[src/rtl/square_judge_ctrl.sv]
// Sequencer and majority-vote filter behind the square-wave judge.
// Runs ROUND_NUM judge rounds per decision and publishes one filtered result.
module square_judge_ctrl #(
   parameter int          OUT_WIDTH  = 18,
   parameter int          CNT_WIDTH  = 32,
   parameter int          ROUND_NUM  = 4,
   parameter int          ROUND_W    = 3,
   parameter int          VOTE_TH    = 3,
   parameter int          GAP_CYCLES = 16,
   parameter logic [31:0] TIMEOUT    = 32'd8000
) (
   input  logic                 clk,
   input  logic                 rst,
   input  logic                 en,
   output logic                 judge_start,
   input  logic                 judge_dready,
   input  logic                 judge_is_square,
   input  logic [OUT_WIDTH-1:0] judge_min_edge_width,
   input  logic [OUT_WIDTH-1:0] judge_min_pp_width,
   output logic                 is_square,
   output logic [OUT_WIDTH-1:0] edge_width,
   output logic [OUT_WIDTH-1:0] pp_width,
   output logic                 result_valid,
   output logic                 timeout_err,
   output logic                 busy
);

   localparam logic [CNT_WIDTH-1:0] TO_LAST    = CNT_WIDTH'(TIMEOUT - 32'd1);
   localparam logic [CNT_WIDTH-1:0] GAP_LAST   = CNT_WIDTH'(GAP_CYCLES - 1);
   localparam logic [ROUND_W-1:0]   ROUND_LAST = ROUND_W'(ROUND_NUM - 1);
   localparam logic [ROUND_W-1:0]   VOTE_MIN   = ROUND_W'(VOTE_TH);

   typedef enum logic [2:0] {S_IDLE, S_START, S_WAIT, S_GAP, S_DONE} state_t;

   state_t               state_q, state_d;
   logic [ROUND_W-1:0]   round_cnt_q, round_cnt_d;
   logic [ROUND_W-1:0]   vote_cnt_q, vote_cnt_d;
   logic [CNT_WIDTH-1:0] wait_cnt_q, wait_cnt_d;
   logic [CNT_WIDTH-1:0] gap_cnt_q, gap_cnt_d;
   logic [OUT_WIDTH-1:0] min_ew_q, min_ew_d;
   logic [OUT_WIDTH-1:0] min_pp_q, min_pp_d;

   logic                 start_q, start_d;
   logic                 sq_q, sq_d;
   logic [OUT_WIDTH-1:0] ew_q, ew_d;
   logic [OUT_WIDTH-1:0] pp_q, pp_d;
   logic                 rv_q, rv_d;
   logic                 to_q, to_d;
   logic                 busy_q, busy_d;

   logic                 wait_expired;
   logic                 round_end;

   function automatic logic [OUT_WIDTH-1:0] umin(input logic [OUT_WIDTH-1:0] a,
                                                 input logic [OUT_WIDTH-1:0] b);
      return (b < a) ? b : a;
   endfunction

   assign wait_expired = (wait_cnt_q == TO_LAST);
   assign round_end    = (state_q == S_WAIT) && en && (judge_dready || wait_expired);

   always_ff @(posedge clk or posedge rst) begin
      if (rst) begin
         state_q     <= S_IDLE;
         round_cnt_q <= '0;
         vote_cnt_q  <= '0;
         wait_cnt_q  <= '0;
         gap_cnt_q   <= '0;
         min_ew_q    <= '1;
         min_pp_q    <= '1;
         start_q     <= 1'b0;
         sq_q        <= 1'b0;
         ew_q        <= '1;
         pp_q        <= '1;
         rv_q        <= 1'b0;
         to_q        <= 1'b0;
         busy_q      <= 1'b0;
      end else begin
         state_q     <= state_d;
         round_cnt_q <= round_cnt_d;
         vote_cnt_q  <= vote_cnt_d;
         wait_cnt_q  <= wait_cnt_d;
         gap_cnt_q   <= gap_cnt_d;
         min_ew_q    <= min_ew_d;
         min_pp_q    <= min_pp_d;
         start_q     <= start_d;
         sq_q        <= sq_d;
         ew_q        <= ew_d;
         pp_q        <= pp_d;
         rv_q        <= rv_d;
         to_q        <= to_d;
         busy_q      <= busy_d;
      end
   end

   // Dropping en in any active state other than DONE abandons the decision.
   always_comb begin
      state_d     = state_q;
      round_cnt_d = round_cnt_q;
      vote_cnt_d  = vote_cnt_q;
      wait_cnt_d  = wait_cnt_q;
      gap_cnt_d   = gap_cnt_q;
      min_ew_d    = min_ew_q;
      min_pp_d    = min_pp_q;
      case (state_q)
         S_IDLE: begin
            round_cnt_d = '0;
            vote_cnt_d  = '0;
            min_ew_d    = '1;
            min_pp_d    = '1;
            if (en) state_d = S_START;
         end
         S_START: begin
            wait_cnt_d = '0;
            state_d    = en ? S_WAIT : S_IDLE;
         end
         S_WAIT: begin
            if (!en) begin
               state_d = S_IDLE;
            end else begin
               wait_cnt_d = wait_cnt_q + 1'b1;
               if (judge_dready) begin
                  vote_cnt_d = vote_cnt_q + {{(ROUND_W-1){1'b0}}, judge_is_square};
                  if (judge_is_square) begin
                     min_ew_d = umin(min_ew_q, judge_min_edge_width);
                     min_pp_d = umin(min_pp_q, judge_min_pp_width);
                  end
               end
               if (round_end) begin
                  gap_cnt_d = '0;
                  if (round_cnt_q == ROUND_LAST) begin
                     state_d = S_DONE;
                  end else begin
                     round_cnt_d = round_cnt_q + 1'b1;
                     state_d     = S_GAP;
                  end
               end
            end
         end
         S_GAP: begin
            if (!en)                         state_d   = S_IDLE;
            else if (gap_cnt_q == GAP_LAST)  state_d   = S_START;
            else                             gap_cnt_d = gap_cnt_q + 1'b1;
         end
         S_DONE:  state_d = S_IDLE;
         default: state_d = S_IDLE;
      endcase
   end

   always_comb begin
      start_d = (state_q == S_START) && en;
      to_d    = (state_q == S_WAIT) && en && !judge_dready && wait_expired;
      rv_d    = (state_q == S_DONE);
      sq_d    = sq_q;
      ew_d    = ew_q;
      pp_d    = pp_q;
      if (state_q == S_DONE) begin
         sq_d = (vote_cnt_q >= VOTE_MIN);
         ew_d = min_ew_q;
         pp_d = min_pp_q;
      end
      busy_d = (state_d != S_IDLE);
   end

   assign judge_start  = start_q;
   assign is_square    = sq_q;
   assign edge_width   = ew_q;
   assign pp_width     = pp_q;
   assign result_valid = rv_q;
   assign timeout_err  = to_q;
   assign busy         = busy_q;

endmodule

[config.mk]
export PLATFORM = asap7
export DESIGN_NAME = square_judge_ctrl
export DESIGN_NICKNAME = d
export VERILOG_FILES = /design/src/rtl/square_judge_ctrl.sv
export SDC_FILE = /design/constraint.sdc
export NUM_CORES = 1
export LEC_CHECK = 0
export ABC_AREA = 1
export BUFFER_PORTS_ARGS = -buffer_cell BUFx2_ASAP7_75t_R
export CORE_MARGIN = 1.5
export CORE_UTILIZATION = 57
export CORNER = BC
export CTS_BUF_LIST = BUFx4_ASAP7_75t_R
export DETAILED_ROUTE_END_ITERATION = 10
export GPL_ROUTABILITY_DRIVEN = 0
export PLACE_DENSITY = 0.81
export REMOVE_ABC_BUFFERS = 1
export SLEW_MARGIN = 20
export SYNTH_ARGS = -nofsm -noshare
export SYNTH_HDL_FRONTEND = slang
export SYNTH_SLANG_ARGS = --single-unit
[constraint.sdc]
# times in ps, capacitances in fF
create_clock -name clk -period 450 [get_ports clk]
set_input_delay 22.5 -clock clk [delete_from_list [all_inputs] [get_ports clk]]
set_output_delay 22.5 -clock clk [all_outputs]
set_load 2 [all_outputs]
[asap7_excerpts/config.mk]
# Excerpt of asap7/config.mk
# A value set with ?= is a default, which the design's own settings replace.
export DONT_USE_CELLS          = *x1p*_ASAP7* *xp*_ASAP7*
export DONT_USE_CELLS          += SDF* ICG*
export IO_PLACER_H             ?= M4
export IO_PLACER_V             ?= M5
export PLACE_DENSITY ?= 0.60
export MIN_ROUTING_LAYER       ?= M2
export MIN_CLK_ROUTING_LAYER   ?= M4
export MAX_ROUTING_LAYER       ?= M7
[asap7_excerpts/tech.lef]
# Excerpt of asap7/lef/asap7_tech_1x_201209.lef
LAYER M1
  TYPE ROUTING ;
  DIRECTION VERTICAL ;
  PITCH 0.036 ;
  WIDTH 0.018 ;
END M1
LAYER M2
  TYPE ROUTING ;
  DIRECTION HORIZONTAL ;
  WIDTH 0.018 ;
  PITCH 0.045 0.036 ;
END M2
LAYER M3
  TYPE ROUTING ;
  DIRECTION VERTICAL ;
  PITCH 0.036 ;
  WIDTH 0.018 ;
END M3
LAYER M4
  TYPE ROUTING ;
  DIRECTION HORIZONTAL ;
  PITCH 0.048 ;
  WIDTH 0.024 ;
END M4
LAYER M5
  TYPE ROUTING ;
  DIRECTION VERTICAL ;
  PITCH 0.048 ;
  WIDTH 0.024 ;
END M5
LAYER M6
  TYPE ROUTING ;
  DIRECTION HORIZONTAL ;
  PITCH 0.064 ;
  WIDTH 0.032 ;
END M6
LAYER M7
  TYPE ROUTING ;
  DIRECTION VERTICAL ;
  PITCH 0.064 ;
  WIDTH 0.032 ;
  TYPE ROUTING ;
  DIRECTION VERTICAL ;
END M7
# Excerpt of asap7/lef/asap7sc7p5t_28_R_1x_220121a.lef
SITE asap7sc7p5t
  CLASS CORE ;
  SIZE 0.054 BY 0.270 ;
END asap7sc7p5t
[asap7_excerpts/setRC.tcl]
# Excerpt of asap7/setRC.tcl
# kohm/um and fF/um, for estimates until the routed wires are extracted.
set_layer_rc -layer M2 -resistance 4.62311E-02 -capacitance 1.84542E-01
set_layer_rc -layer M3 -resistance 3.63251E-02 -capacitance 1.53955E-01
set_layer_rc -layer M4 -resistance 2.03083E-02 -capacitance 1.89434E-01
set_layer_rc -layer M5 -resistance 1.93005E-02 -capacitance 1.71593E-01
set_layer_rc -layer M6 -resistance 1.18619E-02 -capacitance 1.76146E-01
set_layer_rc -layer M7 -resistance 1.25311E-02 -capacitance 1.47030E-01
set_wire_rc -signal -resistance 3.23151E-02 -capacitance 1.73323E-01
set_wire_rc -clock -resistance 5.13971E-02 -capacitance 1.44549E-01
[asap7_excerpts/cells.lib]
/* Excerpt of the cell library that the flow read, with its values unchanged. Cells: for some kinds
   of gate, the type with the most instances after synthesis (run 1). Some cells of the worst setup
   path after layout (run 1) are included. Some of that path's arcs have their delay table, in full.
   The other tables are samples, cut to their first index points. Units and nominal conditions, the
   same in each file, are given once. Everything else is left out. */
/* asap7/lib/NLDM/asap7sc7p5t_INVBUF_RVT_FF_nldm_220122.lib.gz */
library (asap7sc7p5t_INVBUF_RVT_FF_nldm_211120) {
  delay_model : table_lookup;
  capacitive_load_unit (1,ff);
  leakage_power_unit : "1pW";
  time_unit : "1ps";
  voltage_unit : "1V";
  input_threshold_pct_fall : 50;
  input_threshold_pct_rise : 50;
  nom_temperature : 0;
  nom_voltage : 0.77;
  output_threshold_pct_fall : 50;
  output_threshold_pct_rise : 50;
  slew_lower_threshold_pct_fall : 10;
  slew_lower_threshold_pct_rise : 10;
  slew_upper_threshold_pct_fall : 90;
  slew_upper_threshold_pct_rise : 90;
  operating_conditions (PVT_0P77V_0C) {
    process : 1;
    temperature : 0;
    voltage : 0.77;
  }
  lu_table_template (delay_template_7x7_x1) {
    variable_1 : input_net_transition;
    variable_2 : total_output_net_capacitance;
  }
  cell (INVx1_ASAP7_75t_R) {
    area : 0.04374;
    leakage_power () {
      value : 32.6162;
    }
    pin (Y) {
      direction : output;
      function : "!A";
      timing () {
        related_pin : "A";
        timing_sense : negative_unate;
        timing_type : combinational;
        cell_rise (delay_template_7x7_x1) {
          index_1 ("5, 10, 20, 40, 80, 160, 320");
          index_2 ("0.72, 1.44, 2.88, 5.76, 11.52, 23.04, 46.08");
          values ( \
            "5.14806, 7.10554, 10.9386, 18.4988, 33.611, 63.8098, 124.057", \
            "6.61307, 8.77241, 12.5882, 20.1878, 35.2695, 65.3812, 125.717", \
            "8.68634, 11.5546, 16.0743, 23.6779, 38.7117, 68.7532, 129.057", \
            "11.5826, 15.3862, 21.4407, 30.6086, 45.8807, 76.0423, 136.01", \
            "15.5679, 20.7902, 28.861, 41.2033, 59.6935, 89.9615, 149.886", \
            "21.3729, 28.3053, 39.0587, 55.8996, 80.5968, 117.616, 178.899", \
            "30.1036, 39.2435, 53.6985, 75.924, 109.691, 159.007, 233.942" \
          );
        }
      }
    }
    pin (A) {
      direction : input;
      capacitance : 0.683716;
      rise_capacitance : 0.683678;
      fall_capacitance : 0.683716;
    }
  }
}
/* asap7/lib/NLDM/asap7sc7p5t_SIMPLE_RVT_FF_nldm_211120.lib.gz */
library (asap7sc7p5t_SIMPLE_RVT_FF_nldm_250407) {
  lu_table_template (delay_template_7x7) {
    variable_1 : input_net_transition;
    variable_2 : total_output_net_capacitance;
  }
  cell (AND3x1_ASAP7_75t_R) {
    area : 0.08748;
    pin (Y) {
      direction : output;
      function : "(A * B * C)";
      timing () {
        related_pin : "A";
        timing_sense : positive_unate;
        timing_type : combinational;
        cell_rise (delay_template_7x7) {
          index_1 ("5, 10, 20, 40, 80, 160, 320");
          index_2 ("0.72, 1.44, 2.88, 5.76, 11.52, 23.04, 46.08");
          values ( \
            "16.0344, 18.6404, 23.0903, 31.0843, 46.3355, 76.5464, 136.823", \
            "17.3127, 19.9042, 24.3472, 32.3537, 47.6155, 77.8285, 138.107", \
            "19.8466, 22.4517, 26.9087, 34.9106, 50.1874, 80.3965, 140.697", \
            "23.2598, 25.891, 30.4629, 38.6268, 53.9673, 84.1819, 144.492", \
            "28.0943, 30.7526, 35.2763, 43.4149, 58.9087, 89.3045, 149.595", \
            "34.8629, 37.6854, 42.2992, 50.426, 65.7889, 96.2693, 156.899", \
            "44.3464, 47.5245, 52.4611, 60.7998, 76.2058, 106.644, 167.15" \
          );
        }
      }
    }
    pin (A) {
      direction : input;
      capacitance : 0.653322;
      rise_capacitance : 0.652422;
      fall_capacitance : 0.653322;
    }
    pin (B) {
      direction : input;
      capacitance : 0.612447;
      rise_capacitance : 0.612447;
      fall_capacitance : 0.601276;
    }
    pin (C) {
      direction : input;
      capacitance : 0.645417;
      rise_capacitance : 0.645417;
      fall_capacitance : 0.633478;
    }
  }
  cell (NAND2x1_ASAP7_75t_R) {
    area : 0.08748;
    cell_leakage_power : 73.0228;
    leakage_power () {
      value : 73.0228;
    }
    pin (Y) {
      direction : output;
      function : "(!A) + (!B)";
    }
    pin (A) {
      direction : input;
      capacitance : 1.07898;
      rise_capacitance : 1.07898;
      fall_capacitance : 1.04531;
    }
    pin (B) {
      direction : input;
      capacitance : 1.08055;
      rise_capacitance : 1.07894;
      fall_capacitance : 1.08055;
    }
  }
}
/* asap7/lib/NLDM/asap7sc7p5t_SEQ_RVT_FF_nldm_220123.lib */
library (asap7sc7p5t_SEQ_RVT_FF_nldm_220123) {
  power_lut_template (passive_power_template_7x1) {
    variable_1 : input_transition_time;
  }
  cell (DFFASRHQNx1_ASAP7_75t_R) {
    area : 0.37908;
    leakage_power () {
      value : 190.671;
    }
    pin (QN) {
      direction : output;
      function : "IQN";
    }
    pin (CLK) {
      direction : input;
      capacitance : 0.503152;
      rise_capacitance : 0.503152;
      fall_capacitance : 0.502958;
      internal_power () {
        when : "(!D * !RESETN * !SETN * !QN)";
        rise_power (passive_power_template_7x1) {
          index_1 ("5, 10");
          values ( \
            "0.3345, 0.32966" \
          );
        }
      }
    }
    pin (D) {
      direction : input;
      capacitance : 0.623429;
      rise_capacitance : 0.623429;
      fall_capacitance : 0.620511;
    }
    pin (RESETN) {
      direction : input;
      capacitance : 0.802909;
      rise_capacitance : 0.802909;
      fall_capacitance : 0.800303;
    }
    pin (SETN) {
      direction : input;
      capacitance : 1.16446;
      rise_capacitance : 1.16211;
      fall_capacitance : 1.16446;
    }
    ff (IQN,IQNN) {
      clear : "!SETN";
      clocked_on : "CLK";
      next_state : "!D";
      preset : "!RESETN";
    }
  }
}
The excerpt's cells in the synthesized netlist (run 1)
cells by type
  cell type         count  area of all instances (um2)
  INVx1             205    8.967
  NAND2x1           180    15.746
  DFFASRHQNx1       150    56.862
  AND3x1            35     3.062
  other types (29)  628    68.686
  total             1198   153.323

Slew, load and delay along the final worst setup path (run 1)
Extracted parasitics: loads include the wires, and delays are computed at the effective capacitance, not at the whole load.

launch
  kind = register to register
  clock arrival at the launching flip-flop = 55.9 ps

arc by arc
  cell type    arc        edges         wire delay to the input (ps)  input transition (ps)  fanout  output load (fF)  arc delay (ps)  arrival at the output (ps)
  DFFASRHQNx1  CLK to QN  rise to fall  0.0                           20.5                   20      19.29             93.9            149.8
  INVx1        A to Y     fall to rise  2.0                           110.3                  5       4.58              40.9            192.7
  AND3x1       A to Y     rise to rise  0.1                           53.8                   11      11.75             55.0            247.8
  AND2x2       A to Y     rise to rise  1.4                           77.4                   2       1.79              23.7            272.8
  NAND2x1      A to Y     rise to fall  0.1                           10.8                   2       1.79              9.0             281.9
  NAND2x1      A to Y     fall to rise  0.1                           16.9                   1       1.38              13.5            295.5
  BUFx6f       A to Y     rise to rise  0.1                           15.1                   38      46.25             28.0            323.5
  INVx2        A to Y     rise to fall  7.8                           60.8                   8       10.03             28.3            359.6
  OAI21x1      A1 to Y    fall to rise  0.6                           40.6                   1       0.92              15.9            376.1

at the end point
  arrival = 376.2 ps
  data required time = 491.2 ps
  path slack = 115.0 ps

==> results of run 1 <==
==> critical path, stage by stage (launching register included) <==
cell	delay, ps
DFFASRHQNx1	94
INVx1	41
AND3x1	55
AND2x2	24
NAND2x1	9
NAND2x1	13
BUFx6f	28
INVx2	28
OAI21x1	16
==> power groups by stage <==
stage	clock network, mW	logic, mW	registers (mW)
floorplan	0	1.07	0.678
global placement	0	1.13	0.687
detailed placement	0	1.16	0.689
CTS	0.341	1.17	0.677
global route	0.357	1.22	0.685
finish	0.338	1.17	0.677
==> per-stage QoR <==
stage	total power [mW]	utilization, %	setup slack, ps	cell area [um2]	std cells
2_1_floorplan	1.75	-	-82.8	156	1293
3_3_place_gp	1.82	62.7	127	166	1504
3_5_place_dp	1.84	62.8	122	166	1506
4_1_cts	2.18	65.3	120	173	1573
5_1_grt	2.26	65.4	103	173	1578
6_report	2.18	65.4	115	173	1578
==> state kept, by name (all words and copies together) (netlist names) <==
name and cells:
round_cnt_q 3, judge_start 1, min_ew_q 18, busy 1
wait_cnt_q 32, timeout_err 1, pp_width 18, vote_cnt_q 3
is_square 1, edge_width 18, min_pp_q 18, result_valid 1
gap_cnt_q 32, state_q 3
==> cells by family after synthesis <==
| family | after synthesis | share of synthesized area [%] |
|---|---|---|
| compound gates | 238 | 17.1 |
| xor+xnor | 24 | 2.51 |
| fa+ha+maj | 4 | 0.342 |
| buf+inv | 264 | 8.86 |
| flops | 150 | 37.1 |
| other cells | 1 | 0.0285 |
| simple gates | 517 | 34.1 |
==> metal layers <==
| layer | vias to the layer above | GRT usage (%) |
|---|---|---|
| M1 | 4132 | - |
| M6 | 0 | 0 |
| M7 | - | 0 |
| M5 | 0 | 1.64 |
| M2 | 5869 | 21.9 |
| M3 | 513 | 19.1 |
| M4 | 53 | 1.72 |
==> placed cells by master (no fill, tap or decap), drive strengths merged, types with 15 or more instances in the layout <==
cell type  Yosys  routed
AND2          26      26
AND3          35      35
AO21          58      58
AOI21         49      49
BUF           54     151
DFFASRHQN    150     150
INV          210     220
NAND2        190     190
NAND3         65      65
NOR2         143     143
OA21          16      16
OAI21        104     104
OR4           25      25
TIEHI          1     150
XOR2          15      15
==> worst max-delay path by stage <==
stage                          from  slack (ps)                        end  depth (start not counted)
2_1_floorplan  state_q[1]$_DFF_PP0_         -83             busy$_DFF_PP0_                          7
3_3_place_gp   state_q[1]$_DFF_PP0_         127  gap_cnt_q[26]$_DFFE_PP0P_                          8
3_5_place_dp   state_q[1]$_DFF_PP0_         122  gap_cnt_q[22]$_DFFE_PP0P_                          8
4_1_cts        state_q[1]$_DFF_PP0_         120  gap_cnt_q[27]$_DFFE_PP0P_                          8
5_1_grt        state_q[1]$_DFF_PP0_         103  gap_cnt_q[27]$_DFFE_PP0P_                          8
6_report       state_q[1]$_DFF_PP0_         115  gap_cnt_q[27]$_DFFE_PP0P_                          8
==> layout make-up <==
class / count / area [um2]
Clock buffer: 18 / 1.84
Tap cell: 120 / 3.50
Sequential cell: 150 / 56.9
Timing Repair Buffer: 133 / 10.3
Multi-Input combinational cell: 783 / 82.8
Inverter: 210 / 9.30
Tie cell: 150 / 6.56
Clock inverter: 14 / 2.27
Fill cell: 1385 / 91.6
==> out/qor.csv, run 1 <==
stage,metric,value,unit
placed_design,PortBufs,81,
power_and_ir_drop,Seq pwr share,31.0,%
timing,max-slew violation count,0,
routing,DR top layer,M5,
floorplanning,Initial Utilization,57.8,%
power_and_ir_drop,Logic pwr share,53.5,%
floorplanning,DIE AREA,376,um2
setup_path,critical path class,flop to flop,
cts,CTS tree,done,
yosys,Yosys top cell area share,37.1,%
power_and_ir_drop,Internal,1.09,mW
yosys,Post-Synthesis Cells,1198,
run_status,status,completed,
routing,Residual DRC,0,
cells_and_area,Final nets,1486,
yosys,"area leader, netlist",DFFASRHQNx1,
power_and_ir_drop,sw power,1.09,mW
routing,first-pass iteration count of the detailed router,4,
floorplanning,core area,265,um2
setup_path,CP Launch Type,flop,
power_and_ir_drop,PwrDens,12600,nW/um2
timing,"Hold Vio Cnt, Final",0,
floorplanning,# IOs,82,
setup_path,"Max FO, Critical Path",38,
setup_path,Reg-to-Reg Start,state_q[1]$_DFF_PP0_,
floorplanning,DIE WIDTH,19.4,um
timing,RSZ-0062 raised after global routing,no,
routing,Routed WL,2830,um
cts,Post-CTS Setup Bufs,0,
global_route,first-pass GRT wire length,4730,um
timing,Final Skew,5.82,ps
floorplanning,die height,19.4,um
yosys,syn_area_per_cell,0.128,um2
placed_design,dpl hpwl,2060,um
global_route,GRT Total Usage,9.12,%
routing,DR WL M3,1470,um
routing,antenna-violating nets left,0,
timing,Least-Margin Pin Slew,190,ps
timing,f_max,2990,MHz
setup_path,RR Endpoint,gap_cnt_q[27]$_DFFE_PP0P_,
routing,Detail Route M4 WL,236,um
cts,Resized cells post-CTS,0,
global_route,vias in the first global route,9935,
timing,Hold WS,1.04,ps
yosys,cell with the most instances after synthesis,INVx1,
setup_path,Reg2Reg Setup Slack,115,ps
yosys,post-synth cell types,33,
setup_path,Worst Setup End Kind,flop,
cts,Num CTS Buffers,17,
routing,Via density,6.70,
yosys,post-synthesis sequential area ratio,37.1,%
hold_path,hold path cells,6,
flow_run,# Max-Cap Violations,0,
setup_path,Worst Path Arrival,376,ps
yosys,synthesis-stage register bit count,150,
setup_path,worst r2r path cells,8,
yosys,Async SR Flop Fraction,100,%
power_and_ir_drop,Clk pwr share,15.5,%
yosys,most frequent cells after synthesis,"INVx1, NAND2x1, DFFASRHQNx1, NOR2x1, OAI21x1",
routing,via count,10600,
timing,crit path time final,335,ps
power_and_ir_drop,worst vdd rail ir drop,0.00765,V
routing,Iteration-0 DRC Markers,255,
cells_and_area,antenna cell count,0,
yosys,area of the mapped netlist,153,um2
yosys,Post-synth top flop,DFFASRHQNx1,
routing,DR WL/cell,1.79,um
cells_and_area,share of layout cells above drive strength 1,17.8,%
power_and_ir_drop,Sw Ratio,50.0,%
cts,root buffer cell,BUFx4,
timing,TNS Setup,0,ps
timing,Setup Viol. Count Final,0,
timing,relative slew slack,40.5,%
global_route,Congestion Overflow GR,0,
cts,insertion delay to the later sink of the worst-skew pair,59,ps
hold_path,beginning of the worst hold path,judge_min_edge_width[9],
yosys,yosys warns,1,
cts,hold_buf cts,35,
setup_path,CP required,491,ps
timing,final worst path period share,74.4,%
cts,clock transition at the registers of the reported paths,25,ps
routing,DRT M2 WL,1070,um
hold_path,Hold EP,min_ew_q[9]$_DFFE_PP1P_,
global_route,largest net degree at the start of global routing,67,
cells_and_area,area growth from synthesis to layout,13.1,%
hold_path,hold crit path type,input port to flop,
power_and_ir_drop,P_leak,85.6,nW
cts,clk buf depth,2,
yosys,synth top area cells,"DFFASRHQNx1, NAND2x1, NOR2x1",
cts,clock sinks,150,
cts,CTS H-tree depth,4,
floorplanning,row cnt,60,
Note: power is estimated with default switching activity, not from simulation.
==> run 2, diff against run 1 <==
Settings changed: CORE_UTILIZATION 57 to 61, PLACE_DENSITY 0.81 to 0.82.
Clock period 450 ps to 329 ps, I/O delays scaled along.
==> run 2 against run 1 <==
  * Combinational power is 38% higher
  * Final cell count grew 1.7%
  * Critical endpoint is now min_ew_q[3]$_DFFE_PP1P_
  * Critical path type unchanged
  * Sequential share of layout area shrank 0.19 points
  * Routed wire length grew 1.5%
  * Utilization is 5.0 points higher
  * Worst setup slack worse by 91 ps
  * Clock power grew 24%
  * Non-clock buffer count is 32 higher
  * Die area decreased by 5.5%
==> out/qor.csv, run 2 (synthesis gave the netlist of run 1 again) <==
stage,metric,value,unit
setup_path,"Max FO, Critical Path",18,
global_route,first-pass GRT wire length,4720,um
timing,Least-Margin Pin Slew,185,ps
routing,Residual DRC,0,
setup_path,critical path class,flop to flop,
timing,relative slew slack,42.2,%
cells_and_area,share of layout cells above drive strength 1,19.5,%
timing,final worst path period share,92.8,%
cts,root buffer cell,BUFx4,
floorplanning,DIE AREA,355,um2
placed_design,Post-DP Area,167,um2
routing,Via density,6.72,
routing,Iteration-0 DRC Markers,116,
timing,Setup Viol. Count Final,0,
floorplanning,DIE WIDTH,18.9,um
routing,via count,10800,
cts,clk buf depth,2,
setup_path,most frequent CP cell,NAND2x2,
timing,Final Skew,5.90,ps
cts,CTS tree,done,
cells_and_area,Non-Filler Instances,1605,
floorplanning,# IOs,82,
placed_design,Cells after DPL,1511,
flow_run,# Max-Cap Violations,0,
cells_and_area,"commonest non-fill, non-tap cell in the layout",INVx1,
cells_and_area,Final nets,1518,
cts,clock sinks,150,
floorplanning,die height,18.9,um
global_route,vias in the first global route,9992,
setup_path,Reg-to-Reg Start,state_q[2]$_DFF_PP0_,
power_and_ir_drop,worst vdd rail ir drop,0.00861,V
setup_path,"critical path, cell by cell",NAND2x2 > NOR2x2 > NAND2x2 > NAND2x1 > NOR2x1 > NAND2x1 > NOR2x1 > OAI21x1 > NAND3x1 > NAND2x2,
setup_path,"slowest stage cell, crit path",OAI21x1,
power_and_ir_drop,P_leak,86.9,nW
timing,Hold WS,2.71,ps
timing,RSZ-0062 raised after global routing,no,
routing,Routed WL,2870,um
setup_path,CP Launch Type,flop,
placed_design,dpl hpwl,2110,um
floorplanning,row cnt,58,
routing,first-pass iteration count of the detailed router,3,
global_route,GRT Total Usage,9.69,%
setup_path,"delay-heaviest family, CP",simple AND/OR/NAND/NOR gates,
hold_path,hold crit path type,input port to flop,
timing,crit path time final,305,ps
cts,insertion delay to the later sink of the worst-skew pair,58,ps
hold_path,Hold EP,min_ew_q[10]$_DFFE_PP1P_,
cts,CTS H-tree depth,4,
global_route,largest net degree at the start of global routing,48,
timing,max-slew violation count,0,
routing,antenna-violating nets left,0,
routing,DR WL/cell,1.79,um
setup_path,CP bufs+invs,0,
floorplanning,core area,248,um2
setup_path,Worst Setup End Kind,flop,
cells_and_area,area growth from synthesis to layout,13.8,%
timing,f_max,3280,MHz
cts,Resized cells post-CTS,0,
cts,clock transition at the registers of the reported paths,22,ps
setup_path,crit-path max cell delay,64,ps
cts,Num CTS Buffers,17,
setup_path,CP required,381,ps
setup_path,Reg2Reg Setup Slack,24,ps
cells_and_area,most frequent cells in the layout,"INVx1, NAND2x1, DFFASRHQNx1, TIEHIx1, BUFx2",
hold_path,hold path cells,7,
timing,TNS Setup,0,ps
placed_design,PortBufs,81,
setup_path,worst r2r path cells,10,
cells_and_area,Final Instance Area,174,um2
run_status,status,completed,
cells_and_area,largest registers,"gap_cnt_q: 32 flops, wait_cnt_q: 32 flops",
setup_path,Worst Path Arrival,357,ps
cells_and_area,antenna cell count,0,
global_route,Congestion Overflow GR,0,
hold_path,beginning of the worst hold path,judge_min_edge_width[10],
timing,"Hold Vio Cnt, Final",0,
power_and_ir_drop,total power,2.95,mW
power_and_ir_drop,PwrDens,16900,nW/um2
floorplanning,Initial Utilization,61.9,%
setup_path,RR Endpoint,min_ew_q[3]$_DFFE_PP1P_,
run 2: cell count changes in the layout (fill, tap and decap cells not counted):
cell | before | now
INVx3 | 2 | 6
BUFx3 | 6 | 15
BUFx10 | 1 | 0
BUFx2 | 121 | 144
CKINVDCx5p33 | 1 | 0
INVx4 | 3 | 2
CKINVDCx6p67 | 3 | 0
INVx2 | 7 | 9
BUFx6f | 5 | 6
INVx5 | 5 | 3
run 2: how the worst max path moves through the flow:
stage | endpoint | from | depth (start not counted)
5_1_grt | min_ew_q[1]$_DFFE_PP1P_ | state_q[2]$_DFF_PP0_ | 10
3_5_place_dp | min_ew_q[7]$_DFFE_PP1P_ | state_q[2]$_DFF_PP0_ | 10
3_3_place_gp | min_ew_q[2]$_DFFE_PP1P_ | state_q[2]$_DFF_PP0_ | 10
4_1_cts | min_ew_q[3]$_DFFE_PP1P_ | state_q[2]$_DFF_PP0_ | 10
6_report | min_ew_q[3]$_DFFE_PP1P_ | state_q[2]$_DFF_PP0_ | 10
2_1_floorplan | busy$_DFF_PP0_ | state_q[1]$_DFF_PP0_ | 7
run 2: cell type report:
cell class	instances	area (um2)
repair buffers	165	12.7
fillers	1282	73.3
tie cells	150	6.56
well taps	116	3.38
clock inverters	13	1.02
multi-input cells	783	82.8
clock buffers	18	1.84
inverters	210	9.30
flip-flops and latches	150	56.9
run 2: power breakdown:
part           internal, mW  switching [mW]
logic                 0.600            1.02
clock network         0.152           0.267
registers             0.733           0.181
run 2: per-stage QoR:
| step | setup slack (ps) | util (%) |
|---|---|---|
| 4_1_cts | 28.3 | 70.4 |
| 2_1_floorplan | -204 | - |
| 5_1_grt | 13.8 | 70.4 |
| 6_report | 23.7 | 70.4 |
| 3_3_place_gp | 36.1 | 67.4 |
| 3_5_place_dp | 31.2 | 67.4 |
run 2: per-layer routing:
| layer | up-vias | routed length [um] | GRT usage, % |
|---|---|---|---|
| M1 | 4195 | - | - |
| M5 | 0 | 45 | 1.62 |
| M2 | 5935 | 1050 | 22.3 |
| M4 | 50 | 268 | 2.08 |
| M6 | 0 | 0 | 0 |
| M3 | 605 | 1510 | 21.0 |
| M7 | - | 0 | 0 |
run 2: timing repair:
action | CTS | global route
endpoints found under the hold margin | 60 | 1
setup buffers | 0 | 0
hold buffers | 62 | 1
run 2: worst register-to-register path, stage by stage, from the launching register on:
cell and delay, ps:
DFFASRHQNx1 56, NAND2x2 26, NOR2x2 38, NAND2x2 22
NAND2x1 15, NOR2x1 11, NAND2x1 8, NOR2x1 10
OAI21x1 65, NAND3x1 42, NAND2x2 8
==> run 3, diff against run 2 <==
Settings changed: GPL_TIMING_DRIVEN from default to 0, PLACE_DENSITY 0.82 to default, PLACE_DENSITY_LB_ADDON from default to 0.2.
==> run 3 against run 2 <==
  * Final cell count grew 0.56%
  * Via count about the same
  * Non-clock buffer count up 6
  * Total power grew 2.3%
  * Critical endpoint is now wait_cnt_q[9]$_DFFE_PP0P_
==> out/qor.csv, run 3 (synthesis gave the netlist of run 1 again) <==
stage,metric,value,unit
cells_and_area,# fillers,1303,
cells_and_area,largest registers,"gap_cnt_q: 32 flops, wait_cnt_q: 32 flops",
routing,Via density,6.68,
timing,f_max,3160,MHz
cts,CTS H-tree depth,4,
setup_path,"delay-heaviest family, CP",simple AND/OR/NAND/NOR gates,
power_and_ir_drop,Sw Ratio,49.2,%
power_and_ir_drop,Logic pwr share,56.2,%
cells_and_area,most frequent cells in the layout,"INVx1, NAND2x1, DFFASRHQNx1, TIEHIx1, BUFx2",
floorplanning,die height,18.9,um
power_and_ir_drop,worst vdd rail ir drop,0.00754,V
global_route,largest net degree at the start of global routing,50,
floorplanning,# IOs,82,
placed_design,PortBufs,81,
power_and_ir_drop,Internal,1.53,mW
timing,relative slew slack,42.2,%
global_route,first-pass GRT wire length,4830,um
setup_path,CP bufs+invs,4,
floorplanning,DIE WIDTH,18.9,um
routing,antenna-violating nets left,0,
timing,Setup Viol. Count Final,0,
cells_and_area,antenna cell count,0,
power_and_ir_drop,sw power,1.48,mW
setup_path,Worst Setup End Kind,flop,
cells_and_area,"commonest non-fill, non-tap cell in the layout",INVx1,
timing,PnR worst setup slack,12.5,ps
timing,crit path time final,317,ps
setup_path,"critical path, cell by cell",INVx2 > AND3x2 > INVx3 > NAND2x2 > BUFx6f > AND3x1 > INVx1 > OR2x2 > AO21x1 > NOR2x1,
placed_design,DP Worst Slack,-173,ps
cts,clk buf depth,2,
setup_path,Worst Path Arrival,359,ps
placed_design,dpl hpwl,2040,um
routing,Routed WL,2900,um
run_status,status,completed,
floorplanning,Initial Utilization,61.9,%
routing,first-pass iteration count of the detailed router,5,
timing,Hold WS,2.44,ps
setup_path,"slowest stage cell, crit path",DFFASRHQNx1,
hold_path,hold crit path type,input port to flop,
routing,Iteration-0 DRC Markers,150,
floorplanning,core area,248,um2
routing,Residual DRC,0,
routing,via count,10800,
power_and_ir_drop,Seq pwr share,30.3,%
global_route,Congestion Overflow GR,0,
power_and_ir_drop,PwrDens,17000,nW/um2
setup_path,crit-path max cell delay,56,ps
timing,RSZ-0062 raised after global routing,no,
power_and_ir_drop,Clk pwr share,13.5,%
cts,CTS tree,done,
cts,clock transition at the registers of the reported paths,19,ps
cells_and_area,Final nets,1527,
setup_path,CP Launch Type,flop,
timing,final worst path period share,96.2,%
cts,Num CTS Buffers,17,
routing,DR WL/cell,1.80,um
cts,insertion delay to the later sink of the worst-skew pair,58,ps
cts,root buffer cell,BUFx4,
timing,"Hold Vio Cnt, Final",0,
setup_path,CP required,371,ps
floorplanning,row cnt,58,
cts,clock sinks,150,
timing,Least-Margin Pin Slew,185,ps
timing,Final Skew,5.97,ps
flow_run,# Max-Cap Violations,0,
power_and_ir_drop,P_leak,90.1,nW
global_route,vias in the first global route,9986,
cells_and_area,area growth from synthesis to layout,15.7,%
global_route,GRT Total Usage,9.97,%
cells_and_area,share of layout cells above drive strength 1,20.2,%
floorplanning,DIE AREA,355,um2
setup_path,"Max FO, Critical Path",21,
timing,max-slew violation count,0,
setup_path,critical path class,flop to flop,
-- run 3: cell count changes in the layout (fill, tap and decap cells not counted), moves of 2 or more --
cell	change
INVx3	-4
NAND2x1	-2
INVx4	+3
INVx2	+3
BUFx3	-5
NAND2x2	+3
BUFx16f	+8
BUFx2	+2
-- run 3: stage by stage --
stage	std cells	area, um2	util (%)	setup TNS, ps	power, mW
detailed placement	1500	168	67.8	-6752	2.56
global route	1614	177	71.6	0	3.13
global placement	1490	165	66.5	-49537	2.39
floorplan	1293	156	-	-25469	2.39
finish	1614	177	71.6	0	3.02
CTS	1610	177	71.4	0	3.00
-- run 3: final cells by class --
cell class	instances	area, um2	share of cell area [%]
Multi-Input combinational cell	786	83.4	47.0
Timing Repair Buffer	171	15.1	8.53
Tap cell	116	3.38	1.91
Clock inverter	14	1.05	0.592
Inverter	210	9.32	5.25
Tie cell	150	6.56	3.70
Clock buffer	17	1.74	0.978
Sequential cell	150	56.9	32.0
-- run 3: tightest hold or removal path: stages --
cell,delay [ps]
BUFx2,11
BUFx2,20
NAND2x2,17
AOI21x1,8
-- run 3: metal layers --
layer	routed length (um)	global-route usage [%]	vias to the layer above
M3	1500	20.8	550
M2	1090	24.1	5956
M4	262	1.77	55
M5	49	1.79	0
M1	-	-	4217
M6	0	0	0
M7	0	0	-
-- run 3: final timing paths --
| path | endpoint | slack (ps) | cells past startpoint | start |
|---|---|---|---|---|
| max in group asynchronous | edge_width[13]$_DFFE_PP1P_ | 235 | 7 | rst |
| worst max-delay path | wait_cnt_q[9]$_DFFE_PP0P_ | 12 | 10 | state_q[0]$_DFF_PP0_ |
| worst max register to register | wait_cnt_q[9]$_DFFE_PP0P_ | 12 | 10 | state_q[0]$_DFF_PP0_ |
| worst min-delay path | wait_cnt_q[0]$_DFFE_PP0P_ | 2 | 4 | en |
| worst min register to register | round_cnt_q[2]$_DFFE_PP0P_ | 37 | 1 | round_cnt_q[2]$_DFFE_PP0P_ |
| min in group asynchronous | pp_width[10]$_DFFE_PP1P_ | 13 | 6 | rst |
-- run 3: power by group through the flow --
stage	logic, mW	registers (mW)	clock network, mW
final	1.70	0.914	0.408
after floorplan	1.46	0.927	0
after detailed placement	1.61	0.943	0
after global placement	1.45	0.943	0
after global routing	1.77	0.925	0.431
after CTS	1.67	0.914	0.410
-- run 3: repair_timing --
action	in CTS	in global routing
setup buffers	11	4
pin swaps	3	1
hold endpoints to repair	81	0
hold buffers	65	0
resized for setup	4	0
endpoints found under the setup margin	97	3
gates cloned	3	0
